==> src/rtl/cpu_types_pkg.sv <==
// Shared CPU types: register index, hazard-unit state and the rule that wins priority each cycle.
package cpu_types_pkg;

  localparam int unsigned REG_W  = 5;
  localparam int unsigned LCNT_W = 3;
  localparam int unsigned PERF_W = 32;

  typedef logic [REG_W-1:0] regbits_t;

  typedef enum logic [1:0] {
    RUN    = 2'd0,
    LSTALL = 2'd1,
    HALTED = 2'd2
  } hazard_state_t;

  // Which hazard rule controls the pipeline in the current cycle
  typedef enum logic [2:0] {
    R_IDLE     = 3'd0,
    R_HALT     = 3'd1,
    R_DMEM     = 3'd2,
    R_REDIRECT = 3'd3,
    R_LOAD     = 3'd4,
    R_IMEM     = 3'd5,
    R_HALTED   = 3'd6
  } hazard_rule_t;

endpackage

==> src/rtl/hazard_unit_if.sv <==
// Hazard unit signal bundle: decoded stage fields in, pipeline enables/flushes out.
// Perf counter signals exist only when HAZARD_PERF_EN is defined.
interface hazard_unit_if;
  import cpu_types_pkg::*;

  regbits_t rs_id;
  regbits_t rt_id;
  regbits_t regSel_ex;
  logic     regWrite_ex;
  logic     memRead_ex;
  logic     dmemREN_mem;
  logic     dmemWEN_mem;
  logic     dhit;
  logic     ihit;
  logic     redirect_mem;
  logic     halt_wb;

  logic     pc_en;
  logic     ifid_en;
  logic     idex_en;
  logic     exmem_en;
  logic     memwb_en;
  logic     ifid_flush;
  logic     idex_flush;
  logic     exmem_flush;
  logic     halted;

`ifdef HAZARD_PERF_EN
  logic [PERF_W-1:0] stall_load_cnt;
  logic [PERF_W-1:0] stall_dmem_cnt;
  logic [PERF_W-1:0] stall_imem_cnt;
  logic [PERF_W-1:0] flush_cnt;
`endif

  modport hu (
    input  rs_id, rt_id, regSel_ex, regWrite_ex, memRead_ex,
    input  dmemREN_mem, dmemWEN_mem, dhit, ihit, redirect_mem, halt_wb,
`ifdef HAZARD_PERF_EN
    output stall_load_cnt, stall_dmem_cnt, stall_imem_cnt, flush_cnt,
`endif
    output pc_en, ifid_en, idex_en, exmem_en, memwb_en,
    output ifid_flush, idex_flush, exmem_flush, halted
  );

  modport tb (
    output rs_id, rt_id, regSel_ex, regWrite_ex, memRead_ex,
    output dmemREN_mem, dmemWEN_mem, dhit, ihit, redirect_mem, halt_wb,
`ifdef HAZARD_PERF_EN
    input  stall_load_cnt, stall_dmem_cnt, stall_imem_cnt, flush_cnt,
`endif
    input  pc_en, ifid_en, idex_en, exmem_en, memwb_en,
    input  ifid_flush, idex_flush, exmem_flush, halted
  );

endinterface

==> src/rtl/hazard_unit.sv <==
// Pipeline stall/flush control for the 5-stage datapath (load-use, cache waits, redirects, halt).
// Optional HAZARD_PERF_EN adds per-rule cycle counters.
module hazard_unit import cpu_types_pkg::*; #(
  parameter int unsigned LOAD_STALL_CYCLES = 1
) (
  input  logic      CLK,
  input  logic      nRST,
  hazard_unit_if.hu hif
);

  localparam logic [LCNT_W-1:0] LCNT_INIT = LCNT_W'(LOAD_STALL_CYCLES - 1);

  hazard_state_t     state, state_nx;
  logic [LCNT_W-1:0] lcnt, lcnt_nx;
  hazard_rule_t      rule;
  logic              dmem_busy;
  logic              load_use;

  assign dmem_busy = (hif.dmemREN_mem | hif.dmemWEN_mem) & ~hif.dhit;
  assign load_use  = hif.memRead_ex & hif.regWrite_ex & (hif.regSel_ex != '0) &
                     ((hif.regSel_ex == hif.rs_id) | (hif.regSel_ex == hif.rt_id));

  always_ff @(posedge CLK or negedge nRST) begin
    if (!nRST) begin
      state <= RUN;
      lcnt  <= '0;
    end else begin
      state <= state_nx;
      lcnt  <= lcnt_nx;
    end
  end

  // Priority resolution and next state
  always_comb begin
    state_nx = state;
    lcnt_nx  = lcnt;
    rule     = R_IDLE;
    case (state)
      HALTED: rule = R_HALTED;
      default: begin
        if (hif.halt_wb) begin
          rule     = R_HALT;
          state_nx = HALTED;
          lcnt_nx  = '0;
        end else if (dmem_busy) begin
          rule = R_DMEM;
        end else if (hif.redirect_mem) begin
          rule     = R_REDIRECT;
          state_nx = RUN;
          lcnt_nx  = '0;
        end else if (state == LSTALL) begin
          rule    = R_LOAD;
          lcnt_nx = lcnt - LCNT_W'(1);
          if (lcnt == LCNT_W'(1)) state_nx = RUN;
        end else if (load_use) begin
          rule = R_LOAD;
          if (LOAD_STALL_CYCLES > 1) begin
            state_nx = LSTALL;
            lcnt_nx  = LCNT_INIT;
          end
        end else if (!hif.ihit) begin
          rule = R_IMEM;
        end
      end
    endcase
  end

  // Mealy outputs from the winning rule
  always_comb begin
    hif.pc_en       = 1'b1;
    hif.ifid_en     = 1'b1;
    hif.idex_en     = 1'b1;
    hif.exmem_en    = 1'b1;
    hif.memwb_en    = 1'b1;
    hif.ifid_flush  = 1'b0;
    hif.idex_flush  = 1'b0;
    hif.exmem_flush = 1'b0;
    hif.halted      = 1'b0;
    case (rule)
      R_HALT, R_HALTED, R_DMEM: begin
        hif.pc_en    = 1'b0;
        hif.ifid_en  = 1'b0;
        hif.idex_en  = 1'b0;
        hif.exmem_en = 1'b0;
        hif.memwb_en = 1'b0;
        hif.halted   = (rule != R_DMEM);
      end
      R_REDIRECT: begin
        hif.ifid_flush  = 1'b1;
        hif.idex_flush  = 1'b1;
        hif.exmem_flush = 1'b1;
      end
      R_LOAD: begin
        hif.pc_en      = 1'b0;
        hif.ifid_en    = 1'b0;
        hif.idex_flush = 1'b1;
      end
      R_IMEM: begin
        hif.pc_en      = 1'b0;
        hif.ifid_flush = 1'b1;
      end
      default: ;
    endcase
  end

`ifdef HAZARD_PERF_EN
  logic [PERF_W-1:0] ld_cnt, dm_cnt, im_cnt, fl_cnt;

  // R_HALTED is never counted, so the counters freeze once halted
  always_ff @(posedge CLK or negedge nRST) begin
    if (!nRST) begin
      ld_cnt <= '0;
      dm_cnt <= '0;
      im_cnt <= '0;
      fl_cnt <= '0;
    end else begin
      if (rule == R_LOAD)     ld_cnt <= ld_cnt + PERF_W'(1);
      if (rule == R_DMEM)     dm_cnt <= dm_cnt + PERF_W'(1);
      if (rule == R_IMEM)     im_cnt <= im_cnt + PERF_W'(1);
      if (rule == R_REDIRECT) fl_cnt <= fl_cnt + PERF_W'(1);
    end
  end

  assign hif.stall_load_cnt = ld_cnt;
  assign hif.stall_dmem_cnt = dm_cnt;
  assign hif.stall_imem_cnt = im_cnt;
  assign hif.flush_cnt      = fl_cnt;
`endif

endmodule

==> src/flat_wrapper.sv <==
// flat-port wrapper written by rule: the top's interface ports become plain ports
module hazard_unit_flat import cpu_types_pkg::*;
#(
  parameter int unsigned LOAD_STALL_CYCLES = 1
)
  (CLK, nRST, hif_rs_id, hif_rt_id, hif_regSel_ex, hif_regWrite_ex, hif_memRead_ex, hif_dmemREN_mem, hif_dmemWEN_mem, hif_dhit, hif_ihit, hif_redirect_mem, hif_halt_wb, hif_pc_en, hif_ifid_en, hif_idex_en, hif_exmem_en, hif_memwb_en, hif_ifid_flush, hif_idex_flush, hif_exmem_flush, hif_halted);
  hazard_unit_if hif_i ();
  input  logic CLK;
  input  logic nRST;
  input wire logic [$bits(hif_i.rs_id)-1:0] hif_rs_id;
  input wire logic [$bits(hif_i.rt_id)-1:0] hif_rt_id;
  input wire logic [$bits(hif_i.regSel_ex)-1:0] hif_regSel_ex;
  input wire logic [$bits(hif_i.regWrite_ex)-1:0] hif_regWrite_ex;
  input wire logic [$bits(hif_i.memRead_ex)-1:0] hif_memRead_ex;
  input wire logic [$bits(hif_i.dmemREN_mem)-1:0] hif_dmemREN_mem;
  input wire logic [$bits(hif_i.dmemWEN_mem)-1:0] hif_dmemWEN_mem;
  input wire logic [$bits(hif_i.dhit)-1:0] hif_dhit;
  input wire logic [$bits(hif_i.ihit)-1:0] hif_ihit;
  input wire logic [$bits(hif_i.redirect_mem)-1:0] hif_redirect_mem;
  input wire logic [$bits(hif_i.halt_wb)-1:0] hif_halt_wb;
  output wire logic [$bits(hif_i.pc_en)-1:0] hif_pc_en;
  output wire logic [$bits(hif_i.ifid_en)-1:0] hif_ifid_en;
  output wire logic [$bits(hif_i.idex_en)-1:0] hif_idex_en;
  output wire logic [$bits(hif_i.exmem_en)-1:0] hif_exmem_en;
  output wire logic [$bits(hif_i.memwb_en)-1:0] hif_memwb_en;
  output wire logic [$bits(hif_i.ifid_flush)-1:0] hif_ifid_flush;
  output wire logic [$bits(hif_i.idex_flush)-1:0] hif_idex_flush;
  output wire logic [$bits(hif_i.exmem_flush)-1:0] hif_exmem_flush;
  output wire logic [$bits(hif_i.halted)-1:0] hif_halted;
  assign hif_i.rs_id = hif_rs_id;
  assign hif_i.rt_id = hif_rt_id;
  assign hif_i.regSel_ex = hif_regSel_ex;
  assign hif_i.regWrite_ex = hif_regWrite_ex;
  assign hif_i.memRead_ex = hif_memRead_ex;
  assign hif_i.dmemREN_mem = hif_dmemREN_mem;
  assign hif_i.dmemWEN_mem = hif_dmemWEN_mem;
  assign hif_i.dhit = hif_dhit;
  assign hif_i.ihit = hif_ihit;
  assign hif_i.redirect_mem = hif_redirect_mem;
  assign hif_i.halt_wb = hif_halt_wb;
  assign hif_pc_en = hif_i.pc_en;
  assign hif_ifid_en = hif_i.ifid_en;
  assign hif_idex_en = hif_i.idex_en;
  assign hif_exmem_en = hif_i.exmem_en;
  assign hif_memwb_en = hif_i.memwb_en;
  assign hif_ifid_flush = hif_i.ifid_flush;
  assign hif_idex_flush = hif_i.idex_flush;
  assign hif_exmem_flush = hif_i.exmem_flush;
  assign hif_halted = hif_i.halted;
  hazard_unit #(.LOAD_STALL_CYCLES(LOAD_STALL_CYCLES)) u_core (.CLK(CLK), .nRST(nRST), .hif(hif_i));
endmodule
==> config.mk <==
export PLATFORM = asap7
export DESIGN_NAME = hazard_unit_flat
export DESIGN_NICKNAME = d
export VERILOG_FILES = /design/src/rtl/cpu_types_pkg.sv /design/src/rtl/hazard_unit_if.sv /design/src/rtl/hazard_unit.sv /design/src/flat_wrapper.sv
export SDC_FILE = /design/constraint.sdc
export NUM_CORES = 1
export LEC_CHECK = 0
export BUFFER_PORTS_ARGS = -buffer_cell BUFx2_ASAP7_75t_R
export CORE_AREA = 1 1 5.1 5.3
export CORNER = TC
export CTS_CLUSTER_SIZE = 16
export DETAILED_ROUTE_END_ITERATION = 12
export DIE_AREA = 0 0 6.1 6.3
export HOLD_SLACK_MARGIN = 3.0
export SETUP_SLACK_MARGIN = 2.0
export SLEW_MARGIN = 20
export SYNTH_ARGS = -nofsm -noshare
export SYNTH_HDL_FRONTEND = slang
export SYNTH_SLANG_ARGS = --single-unit
==> constraint.sdc <==
# times in ps, capacitances in fF
create_clock -name CLK -period 460 [get_ports CLK]
set_input_delay 46 -clock CLK [delete_from_list [all_inputs] [get_ports CLK]]
set_output_delay 46 -clock CLK [all_outputs]
set_load 10 [all_outputs]
[After elaboration in Yosys (flattened, before gate mapping)]
Cells that the tools add are included.
Storage, ports and cells
  register bits: 5
  input bits: 25
  output and inout port bits: 9
  word-level logic and storage cells: 57
Operators by class
  $add $sub $neg: 1
  eq/ne operators: 13
  mux-type cells: 23
  bitwise logic cells: 8
  reductions and logical operators: 10
Operators with widths (count)
  2-to-1 mux 3 bit: 11
  == test 5 bit: 2
  2-to-1 mux 2 bit: 5
  == test 3 bit, second input constant: 3
  2-to-1 mux 1 bit: 7
  == test 3 x 1 -> 1 bit, second input constant: 2
  == test 3 x 2 -> 1 bit, second input constant: 2
  nonzero test 3 bit: 2
  nonzero test 5 bit: 1
  OR reduction 5 bit: 1
  AND 1 bit: 4
  AND reduction 4 bit: 1
  OR reduction 2 bit: 2
  OR reduction 4 bit: 1
  != test 3 x 2 -> 1 bit, second input constant: 1
  AND reduction 3 bit: 1
  OR reduction 3 bit: 1
  subtractor 3 x 1 -> 3 bit, second input constant: 1
  == test 2 x 1 -> 1 bit, second input constant: 1
  == test 2 bit, second input constant: 1
  != test 2 bit, second input constant: 1
  inverter 1 bit: 2
  OR 1 bit: 2

[Longest topological paths before layout]
Gate-level depths: netlist (run 1).
  word-level depth: 12
  mapped depth: 4
  depth with buffers taken out: 4

[Worst setup path before layout (run 1)]
No wires, ideal clock.
  path kind: reg-to-output
  from: reg u_core.state[1]
  to: out hif_ifid_flush
  arrival: 216.1 ps
  required time: 414.0 ps
  setup slack: 197.9 ps
  cell stages (with the launch flop): 4
  path buffers: 1
  cell sequence: DFFASRHQNx1 -> OA211x2 -> BUFx2 -> OA211x2
On the way
  word-level cells in the longest chain between the ends: 9
  elaborated cells on any way between the ends: 11
  classes of those cells: eq/ne (4); mux (6); reduce/logical (1)
Ends and longest elaborated chain
  start: declaration: line hazard_unit.sv:13  | hazard_state_t state, state_nx;
  start signal: assignment: line hazard_unit.sv:28  | state <= state_nx;
  == test 2 x 1 -> 1 bit: line hazard_unit.sv:51  | end else if (state == LSTALL) begin
  2-to-1 mux 3 bit: line hazard_unit.sv:51
  2-to-1 mux 3 bit: line hazard_unit.sv:47  | end else if (hif.redirect_mem) begin
  2-to-1 mux 3 bit: line hazard_unit.sv:45  | end else if (dmem_busy) begin
  2-to-1 mux 3 bit: line hazard_unit.sv:41  | if (hif.halt_wb) begin
  2-to-1 mux 3 bit (*): line hazard_unit.sv:38  | case (state)
  == test 3 bit or == test 3 x 2 -> 1 bit (tied branches): line hazard_unit.sv:79  | case (rule)
  OR reduction 2 bit (no source line) (*)
  2-to-1 mux 1 bit (*): line hazard_unit.sv:79
  end: declaration: line flat_wrapper.sv:26  | output wire logic [$bits(hif_i.ifid_flush)-1:0] hif_ifid_flush;
Every way passes the cells marked *; elsewhere a longest branch is shown, timed or not.

[Worst setup path in the final report (run 1)]
  from: in hif_regSel_ex[2]
  to: out hif_ifid_flush
On the way
  word-level cells in the longest chain between the ends: 12
  elaborated cells on any way between the ends: 16
  classes of those cells: eq/ne (4); mux (7); bitwise (3); reduce/logical (2)
Ends and longest elaborated chain
  start: declaration: line flat_wrapper.sv:12  | input wire logic [$bits(hif_i.regSel_ex)-1:0] hif_regSel_ex;
  == test 5 bit or nonzero test 5 bit (tied branches): line hazard_unit.sv:21, hazard_unit.sv:20
  OR 1 bit or AND 1 bit (tied branches): line hazard_unit.sv:21, hazard_unit.sv:20
  AND 1 bit (*): line hazard_unit.sv:20  | assign load_use = hif.memRead_ex & hif.regWrite_ex & (hif.regSel_ex != '0) &
  2-to-1 mux 3 bit (*): line hazard_unit.sv:55  | end else if (load_use) begin
  2-to-1 mux 3 bit (*): line hazard_unit.sv:51
  2-to-1 mux 3 bit (*): line hazard_unit.sv:47
  2-to-1 mux 3 bit (*): line hazard_unit.sv:45
  2-to-1 mux 3 bit (*): line hazard_unit.sv:41
  2-to-1 mux 3 bit (*): line hazard_unit.sv:38
  == test 3 bit or == test 3 x 2 -> 1 bit (tied branches): line hazard_unit.sv:79
  OR reduction 2 bit (no source line) (*)
  2-to-1 mux 1 bit (*): line hazard_unit.sv:79
Marked as above.

==> summary.txt, run 1 <==
worst setup margin -> 164.5 ps
CP startpoint -> hif_regSel_ex[2]
GPL Wtd Cong -> 0.4797
final hold violation count -> 0
area leader, netlist -> XOR2x2
Tmin final -> 295.5 ps
Cell variety after synth -> 16
Gate Count Post-Synth -> 32
worst vdd rail ir drop -> 0.0003165 V
DR iter-0 viols -> 2
Post-synth ARST share -> 1.000
post-CTS setup buffer count -> 0
Mapped Nets -> 57
Starting Density -> 0.2507
Final Cell Area -> 7.173 sq um
XOR/XNOR share of the synthesized area -> 0.3936
vias post-DR -> 389
most frequent cells after synthesis -> XOR2x2 (9), BUFx2 (3), OA211x2 (3)
Max Cap Viol -> 0
Largest Register -> u_core.state
FF-to-FF Start -> u_core.state[1]
required time of the critical path -> 414 ps
total power -> 0.01150 mW
Main synth FF type -> DFFASRHQNx1
number of global-route vias before repair -> 409
Worst Clk Skew -> 0 ps
simple-gate share of the synthesized area -> 0.2340
first-pass GRT wire length -> 172 microns
max-slew violations -> 0
Startpoint Class -> primary input
period utilisation layout -> 0.6423
HP Class -> primary input to async pin
CP Class -> primary input to output port
gr usage total -> 0.03326
vias per std cell -> 4.228
width of the die -> 6.100 microns
ant diodes -> 0
adder-cell share of the synthesized area -> 0
Syn. warnings -> 1
Pwr Density -> 1603 nW/um^2
share of cells above drive strength 1 -> 0.8065
Core ar. -> 16.40 sq um
wire length on M2 -> 35 microns
Leak -> 5.996 nW
#FFs+latches synth -> 1
WP data arrival -> 249 ps
crit end category -> output port
drt total wl -> 102 microns
M3 WL -> 35 microns
Fin Hold WS -> 37.06 ps
Worst-Margin Slew -> 50.91 ps
max reg flops -> 1
Remaining DRCs -> 0
status -> finished clean
Final nets -> 89
num rows -> 15
ranking of synthesized cells by area -> XOR2x2 (35%), DFFASRHQNx1 (9.2%), OA211x2 (8.5%), AO211x2 (5.7%), OR5x1 (5.7%)
Post-Layout Cell Count -> 92
Mean Syn Cell Area -> 0.1285 sq um
largest family of logic cells by synthesized area -> XOR/XNOR gates
CP max FO -> 3
Layout area overhead -> 74.45%
largest net degree at the start of global routing -> 9
largest registers -> u_core.state (1)
die height -> 6.300 microns
post-CTS sizing -> 0
worst skew pair latency -> 0.04 ps
setup TNS -> 0 ps
Top Ports -> 34
unrepaired setup endpoints after global routing -> false
Final ANT Viol Nets -> 0
most common cell in the netlist -> XOR2x2
First-pass DRT Iterations -> 2
Final Core Density -> 0.4373
placed wire-length estimate -> 102.3 microns
Setup Viol. Count Final -> 0
Max-slew headroom -> 0.8409
grt total ovfl -> 0
post-synthesis compound-gate area fraction -> 0.1950
Port Buf Inserts -> 33
drt wl/cell -> 1.109 microns
DP Worst Slack -> 164.1 ps
placed inst area -> 7.173 sq um
register area share after synthesis -> 0.09220
detailed-routed wire length on M4 -> 22 microns
Yosys top cell area share -> 0.3511
hold_buf cts -> 0
FMAX -> 3384 MHz
clock slew at reported path FFs -> 0.1 ps
die area -> 38.43 sq um
placed instance count -> 92
Netlist Area Pre-Place -> 4.112 sq um
## logic make-up (layout without fill, tap and decap cells)
logic type / count (synthesis) / in the layout
AO/OA/AOI/OAI: 6 / 6
XOR/XNOR: 10 / 10
buffers and inverters: 5 / 35
flip-flops: 1 / 1
other: 1 / 1
AND/OR/NAND/NOR: 9 / 9
## placed cells by master (no fill, tap or decap), drive strengths merged, types with 2 or more instances in the layout
cell type,synthesis,layout
INV,2,2
XOR2,10,10
NAND2,2,2
BUF,3,33
OR5,3,3
AND2,2,2
OA211,3,3
## where the power goes
| group | internal [mW] | switching (mW) | total, mW |
|---|---|---|---|
| Combinational | 0.00611 | 0.00312 | 0.00924 |
| Clock | 0 | 0 | 0 |
| Sequential | 0.00226 | 0 | 0.00226 |
## layer usage
layer / track usage / share of wire / up-vias
M7: 0 / 0 / -
M6: 0 / 0 / 0
M5: 0.01523 / 0.088 / 0
M4: 0.02752 / 0.22 / 11
M3: 0.05533 / 0.34 / 36
M2: 0.06837 / 0.34 / 174
M1: - / - / 168
## worst max-delay path: stages
cell and delay [ps]:
BUFx2 21, XOR2x1 25, OR5x1 55, AO211x2 28, OA211x2 37, BUFx2 36
## area by class of cell
cell class / count / area [sq um]
fillers: 99 / 9.229
multi-input cells: 25 / 3.383
repair buffers: 33 / 2.406
well taps: 30 / 0.8748
flip-flops and latches: 1 / 0.3791
inverters: 2 / 0.08748
tie cells: 1 / 0.04374
## path summary, 6_finish.rpt
path                                   end  cells after the start  slack, ps
max                         hif_ifid_flush                      6        165
min                        u_core.state[1]                      1         37
max reg2reg                u_core.state[1]                      1        348
min reg2reg                u_core.state[1]                      1         61
max in group asynchronous  u_core.state[1]                      1        412
min in group CLK           u_core.state[1]                      1         61
(Power assumes the default switching activity.)
==> inputs of run 2 (changes only) <==
clock period = 270 ps   (was 460 ps; I/O delays follow)
==> run 2 against run 1 <==
Compared with the run above: worst setup slack worse by 150 ps; hold slack worse by 19 ps; sequential power is 70% higher; register-to-register slack worse by 190 ps; combinational power is 71% higher; critical path depth stayed put; total power is 71% higher; clock skew stayed put; die area stayed put; cell area stayed put; critical path type unchanged; critical endpoint unchanged.
==> summary.txt, run 2 (synthesis results as in run 1) <==
fill count -> 94 (was 99)
unrepaired setup endpoints after global routing -> false (unchanged)
flop2flop setup slack -> 158 ps (was 348 ps)
WP data arrival -> 231 ps (was 249 ps)
Startpoint Class -> primary input (unchanged)
most frequent cells in the layout -> BUFx2 (33), XOR2x2 (9), OA211x2 (3) (unchanged)
post-CTS setup buffer count -> 0 (unchanged)
Worst-Margin Slew -> 50.97 ps (was 50.91 ps)
CP max FO -> 3 (unchanged)
Top Ports -> 34 (unchanged)
First-pass DRT Iterations -> 2 (unchanged)
GPL Wtd Cong -> 0.4780 (was 0.4797)
worst setup margin -> 12.27 ps (was 164.5 ps)
Cell Int Power -> 0.01426 mW (was 0.008369 mW)
Logic pwr share -> 0.804 (about the same)
Worst Clk Skew -> 0 ps (unchanged)
Final nets -> 89 (unchanged)
most used cell, CP -> BUFx2 (unchanged)
max reg flops -> 1 (unchanged)
worst vdd rail ir drop -> 0.0006188 V (was 0.0003165 V)
Remaining DRCs -> 0 (unchanged)
HP Class -> primary input to async pin (unchanged)
hold_buf cts -> 0 (unchanged)
family with the most delay on the worst path -> compound AO/OA/AOI/OAI gates (unchanged)
P_sw -> 0.005349 mW (was 0.003122 mW)
drt total wl -> 102 microns (unchanged)
worst path cell trace -> BUFx2, XOR2x1, OR5x1, AO211x2, OA211x2, BUFx2 (unchanged)
Max-slew headroom -> 0.8407 (was 0.8409)
share of cells above drive strength 1 -> 0.8065 (unchanged)
CP Buf/Inv Count -> 2 (unchanged)
commonest non-fill, non-tap cell in the layout -> BUFx2 (unchanged)
Starting Density -> 0.2507 (unchanged)
Core ar. -> 16.40 sq um (unchanged)
drt wl/cell -> 1.109 microns (unchanged)
CP Class -> primary input to output port (unchanged)
Setup Viol. Count Final -> 0 (unchanged)
r2r worst-path depth -> 1 (unchanged)
worst skew pair latency -> 0.04 ps (about the same)
post-CTS sizing -> 0 (unchanged)
CP startpoint -> hif_regSel_ex[2] (unchanged)
crit end category -> output port (unchanged)
required time of the critical path -> 243 ps (was 414 ps)
die area -> 38.43 sq um (unchanged)
vias per std cell -> 4.250 (was 4.228)
Largest Register -> u_core.state (unchanged)
gr usage total -> 0.03403 (was 0.03326)
FMAX -> 3880 MHz
Slowest Stage Delay on Critical Path -> 55 ps (about the same)
Worst setup endpoint -> hif_ifid_flush (unchanged)
Sw Share -> 0.2727 (was 0.2715)
Layout area overhead -> 74.45% (unchanged)
status -> finished clean (unchanged)
vias post-DR -> 391 (was 389)
critical path's slowest cell -> OR5x1 (unchanged)
Critical Path Stages -> 6 (unchanged)
Port Buf Inserts -> 33 (unchanged)
r2r endpoint -> u_core.state[1] (unchanged)
largest registers -> u_core.state (1) (unchanged)
Tmin final -> 257.7 ps
width of the die -> 6.100 microns (unchanged)
clock slew at reported path FFs -> 0.1 ps (about the same)
final hold violation count -> 0 (unchanged)
first-pass GRT wire length -> 177 microns (was 172 microns)
period utilisation layout -> 0.9546
placed wire-length estimate -> 102.5 microns (was 102.3 microns)
clock network power share -> 0 (about the same)
FF-to-FF Start -> u_core.state[1] (unchanged)
Max Cap Viol -> 0 (unchanged)
ant diodes -> 0 (unchanged)
Reg power frac -> 0.196 (about the same)
num rows -> 15 (unchanged)
grt total ovfl -> 0 (unchanged)
DP Worst Slack -> 12.07 ps (was 164.1 ps)
number of global-route vias before repair -> 444 (was 409)
Pwr Density -> 2734 nW/um^2 (was 1603 nW/um^2)
max-slew violations -> 0 (unchanged)
Final ANT Viol Nets -> 0 (unchanged)
die height -> 6.300 microns (unchanged)
DR iter-0 viols -> 7 (was 2)
setup TNS -> 0 ps (unchanged)
largest net degree at the start of global routing -> 9 (unchanged)
Leak -> 5.996 nW (unchanged)
run 2: cell counts in the layout (fill, tap and decap cells not counted):
No cell type changed its count.
run 2: power by group through the flow:
stage / clock [mW] / combinational [mW] / sequential (mW)
CTS: 0 / 0.0159 / 0.00384
global route: 0 / 0.0165 / 0.00384
detailed placement: 0 / 0.0159 / 0.00385
finish: 0 / 0.0158 / 0.00384
global placement: 0 / 0.0158 / 0.00385
floorplan: 0 / 0.00774 / 0.00385
run 2: metrics by stage:
stage,cells,util,area [sq um],hold slack (ps),power [mW]
4_1_cts,92,0.4373,7.173,18.26,0.01976
5_1_grt,92,0.4373,7.173,18.61,0.02031
3_5_place_dp,92,0.4373,7.173,18.22,0.01972
3_3_place_gp,92,0.4373,7.173,18.15,0.01966
6_report,92,0.4373,7.173,18.08,0.01962
2_1_floorplan,32,-,4.112,5.837,0.01159
run 2: layout make-up:
| class | instances | area [sq um] | share of cell area |
|---|---|---|---|
| multi-input combinational | 25 | 3.383 | 0.4715 |
| inverter | 2 | 0.08748 | 0.01220 |
| timing repair buffer | 33 | 2.406 | 0.3354 |
| tap | 30 | 0.8748 | 0.1220 |
| sequential | 1 | 0.3791 | 0.05285 |
| tie | 1 | 0.04374 | 0.006098 |
run 2: worst min path at each step:
| stage | startpoint | to | slack [ps] | depth (start not counted) |
|---|---|---|---|---|
| 5_1_grt | nRST | u_core.state[1] | 19 | 1 |
| 3_3_place_gp | nRST | u_core.state[1] | 18 | 1 |
| 2_1_floorplan | nRST | u_core.state[1] | 6 | 0 |
| 3_5_place_dp | nRST | u_core.state[1] | 18 | 1 |
| 6_report | nRST | u_core.state[1] | 18 | 1 |
| 4_1_cts | nRST | u_core.state[1] | 18 | 1 |
run 2: routing by layer:
metal,part of all wire,up-vias,routed length (microns),global-route usage
M7,0,-,0,0
M6,0,0,0,0
M5,0.088,0,9,0.01523
M4,0.18,11,18,0.02638
M3,0.37,36,38,0.05940
M2,0.35,176,36,0.06844
M1,-,168,-,-
==> inputs of run 3 (changes only) <==
GPL_ROUTABILITY_DRIVEN = 0   (was not set)
clock period = 225 ps   (was 270 ps; I/O delays follow)
==> run 3 against run 2 <==
Compared with the run above: critical path depth unchanged; combinational power rose by 63%; highest routed layer unchanged; register-to-register slack got worse by 46 ps; worst setup slack got worse by 12 ps; largest cell class is now non-clock buffers.
==> summary.txt, run 3 (synthesis results as in run 1) <==
detailed-routed wire length on M4 -> 26 microns (was 18 microns)
clock network power share -> 0 (about the same)
Sw Share -> 0.2154 (was 0.2727)
Cell Int Power -> 0.02387 mW (was 0.01426 mW)
DR iter-0 viols -> 14 (was 7)
Worst-Margin Slew -> 51.04 ps (was 50.97 ps)
most used cell, CP -> BUFx6f (was BUFx2)
drt wl/cell -> 1.115 microns (was 1.109 microns)
die height -> 6.300 microns (unchanged)
worst vdd rail ir drop -> 0.0005605 V (was 0.0006188 V)
HP Class -> primary input to async pin (unchanged)
num rows -> 15 (unchanged)
Layout area overhead -> 116.6% (was 74.45%)
clock slew at reported path FFs -> 0.1 ps (about the same)
Final nets -> 93 (was 89)
first-pass GRT wire length -> 186 microns (was 177 microns)
Top Ports -> 34 (unchanged)
vias post-DR -> 395 (was 391)
gr usage total -> 0.03517 (was 0.03403)
number of global-route vias before repair -> 435 (was 444)
worst setup margin -> 0.3607 ps (was 12.27 ps)
M3 WL -> 41 microns (was 38 microns)
worst skew pair latency -> 0.03 ps (was 0.04 ps)
crit end category -> output port (unchanged)
Logic pwr share -> 0.848 (was 0.804)
critical path's slowest cell -> OR5x1 (unchanged)
max reg flops -> 1 (unchanged)
CP startpoint -> hif_regSel_ex[0] (was hif_regSel_ex[2])
hold_buf cts -> 0 (unchanged)
vias per std cell -> 4.115 (was 4.250)
unrepaired setup endpoints after global routing -> true (was false)
CP max FO -> 3 (unchanged)
Core ar. -> 16.40 sq um (unchanged)
drt total wl -> 107 microns (was 102 microns)
placed wire-length estimate -> 101 microns (was 102.5 microns)
Max Cap Viol -> 0 (unchanged)
Worst Clk Skew -> 0 ps (unchanged)
Setup Viol. Count Final -> 0 (unchanged)
FMAX -> 4452 MHz
r2r worst-path depth -> 2 (was 1)
max-slew violations -> 0 (unchanged)
final hold violation count -> 0 (unchanged)
most frequent cells in the layout -> BUFx2 (16), XOR2x2 (9), BUFx3 (7) (was BUFx2 (33), XOR2x2 (9), OA211x2 (3))
Tmin final -> 224.6 ps
Remaining DRCs -> 0 (unchanged)
largest registers -> u_core.state (1) (unchanged)
FF-to-FF Start -> u_core.state[1] (unchanged)
ant diodes -> 0 (unchanged)
Starting Density -> 0.2507 (unchanged)
period utilisation layout -> 0.9984
Fin Hold WS -> 13.57 ps (was 18.08 ps)
Leak -> 9.559 nW (was 5.996 nW)
Slowest Stage Delay on Critical Path -> 51 ps (was 55 ps)
Port Buf Inserts -> 33 (unchanged)
P_sw -> 0.006555 mW (was 0.005349 mW)
CP Class -> primary input to output port (unchanged)
First-pass DRT Iterations -> 2 (unchanged)
Max-slew headroom -> 0.8405 (was 0.8407)
width of the die -> 6.100 microns (unchanged)
Final ANT Viol Nets -> 0 (unchanged)
WP data arrival -> 202 ps (was 231 ps)
r2r endpoint -> u_core.state[1] (unchanged)
largest net degree at the start of global routing -> 9 (unchanged)
worst path cell trace -> BUFx6f, XOR2x2, OR5x1, AO211x2, OA211x2, BUFx6f (was BUFx2, XOR2x1, OR5x1, AO211x2, OA211x2, BUFx2)
DP Worst Slack -> -22.29 ps (was 12.07 ps)
Pwr Density -> 3416 nW/um^2 (was 2734 nW/um^2)
commonest non-fill, non-tap cell in the layout -> BUFx2 (unchanged)
wire length on M2 -> 31 microns (was 36 microns)
Startpoint Class -> primary input (unchanged)
Final Cell Area -> 8.908 sq um (was 7.173 sq um)
status -> finished clean (unchanged)
required time of the critical path -> 203 ps (was 243 ps)
Final Core Density -> 0.5431 (was 0.4373)
Largest Register -> u_core.state (unchanged)
Reg power frac -> 0.152 (was 0.196)
flop2flop setup slack -> 112 ps (was 158 ps)
placed inst area -> 7.436 sq um (was 7.173 sq um)
die area -> 38.43 sq um (unchanged)
share of cells above drive strength 1 -> 0.8182 (was 0.8065)
grt total ovfl -> 0 (unchanged)
-- run 3: changes by cell type in the layout (fill, tap and decap cells not counted), sizes merged --
| cell | previous run | this run |
|---|---|---|
| BUF | 33 | 37 |
-- run 3: per-stage QoR --
step | total power, mW | cells | TNS (ps)
3_5_place_dp | 0.02424 | 95 | -63.85
2_1_floorplan | 0.01390 | 32 | 0
6_report | 0.03043 | 96 | 0
3_3_place_gp | 0.02424 | 95 | -61.34
4_1_cts | 0.02813 | 96 | -1.764
5_1_grt | 0.03139 | 96 | -4.707
-- run 3: how the worst max path moves through the flow --
stage	end	slack (ps)	cells after the start
2_1_floorplan	hif_ifid_flush	3	3
3_3_place_gp	hif_pc_en	-21	6
3_5_place_dp	hif_pc_en	-22	6
4_1_cts	hif_ifid_flush	-2	6
5_1_grt	hif_ifid_flush	-3	6
6_report	hif_ifid_flush	0.4	6
-- run 3: power groups by stage --
| stage | clock (mW) | sequential, mW | combinational, mW |
|---|---|---|---|
| 6_report | 0 | 0.00461 | 0.0258 |
| 5_1_grt | 0 | 0.00461 | 0.0268 |
| 4_1_cts | 0 | 0.00461 | 0.0235 |
| 3_5_place_dp | 0 | 0.00461 | 0.0196 |
| 3_3_place_gp | 0 | 0.00461 | 0.0196 |
| 2_1_floorplan | 0 | 0.00462 | 0.00929 |
-- run 3: layout make-up --
type	instances	area, sq um
Sequential cell	1	0.3791
Fill cell	83	7.494
Tap cell	30	0.8748
Multi-Input combinational cell	25	3.383
Tie cell	1	0.04374
Inverter	2	0.08748
Timing Repair Buffer	37	4.141
-- run 3: repair_timing --
item,in CTS,in global routing
setup endpoints to repair,4,4
setup buffers,1,0
resized for setup,31,13
pin swaps,11,10
cloned,0,0
-- run 3: metal layers --
metal | up-vias | global-route usage | part of all wire
M1 | 176 | - | -
M2 | 178 | 0.06422 | 0.29
M3 | 34 | 0.06021 | 0.38
M4 | 7 | 0.03899 | 0.24
M5 | 0 | 0.01306 | 0.065
M6 | 0 | 0 | 0
M7 | - | 0 | 0
-- run 3: worst max-delay path, delay by kind of cell --
kind            cells  cell delay (ps)
compound gates      2               65
simple gates        1               51
buf+inv             2               38
xor+xnor            1               25
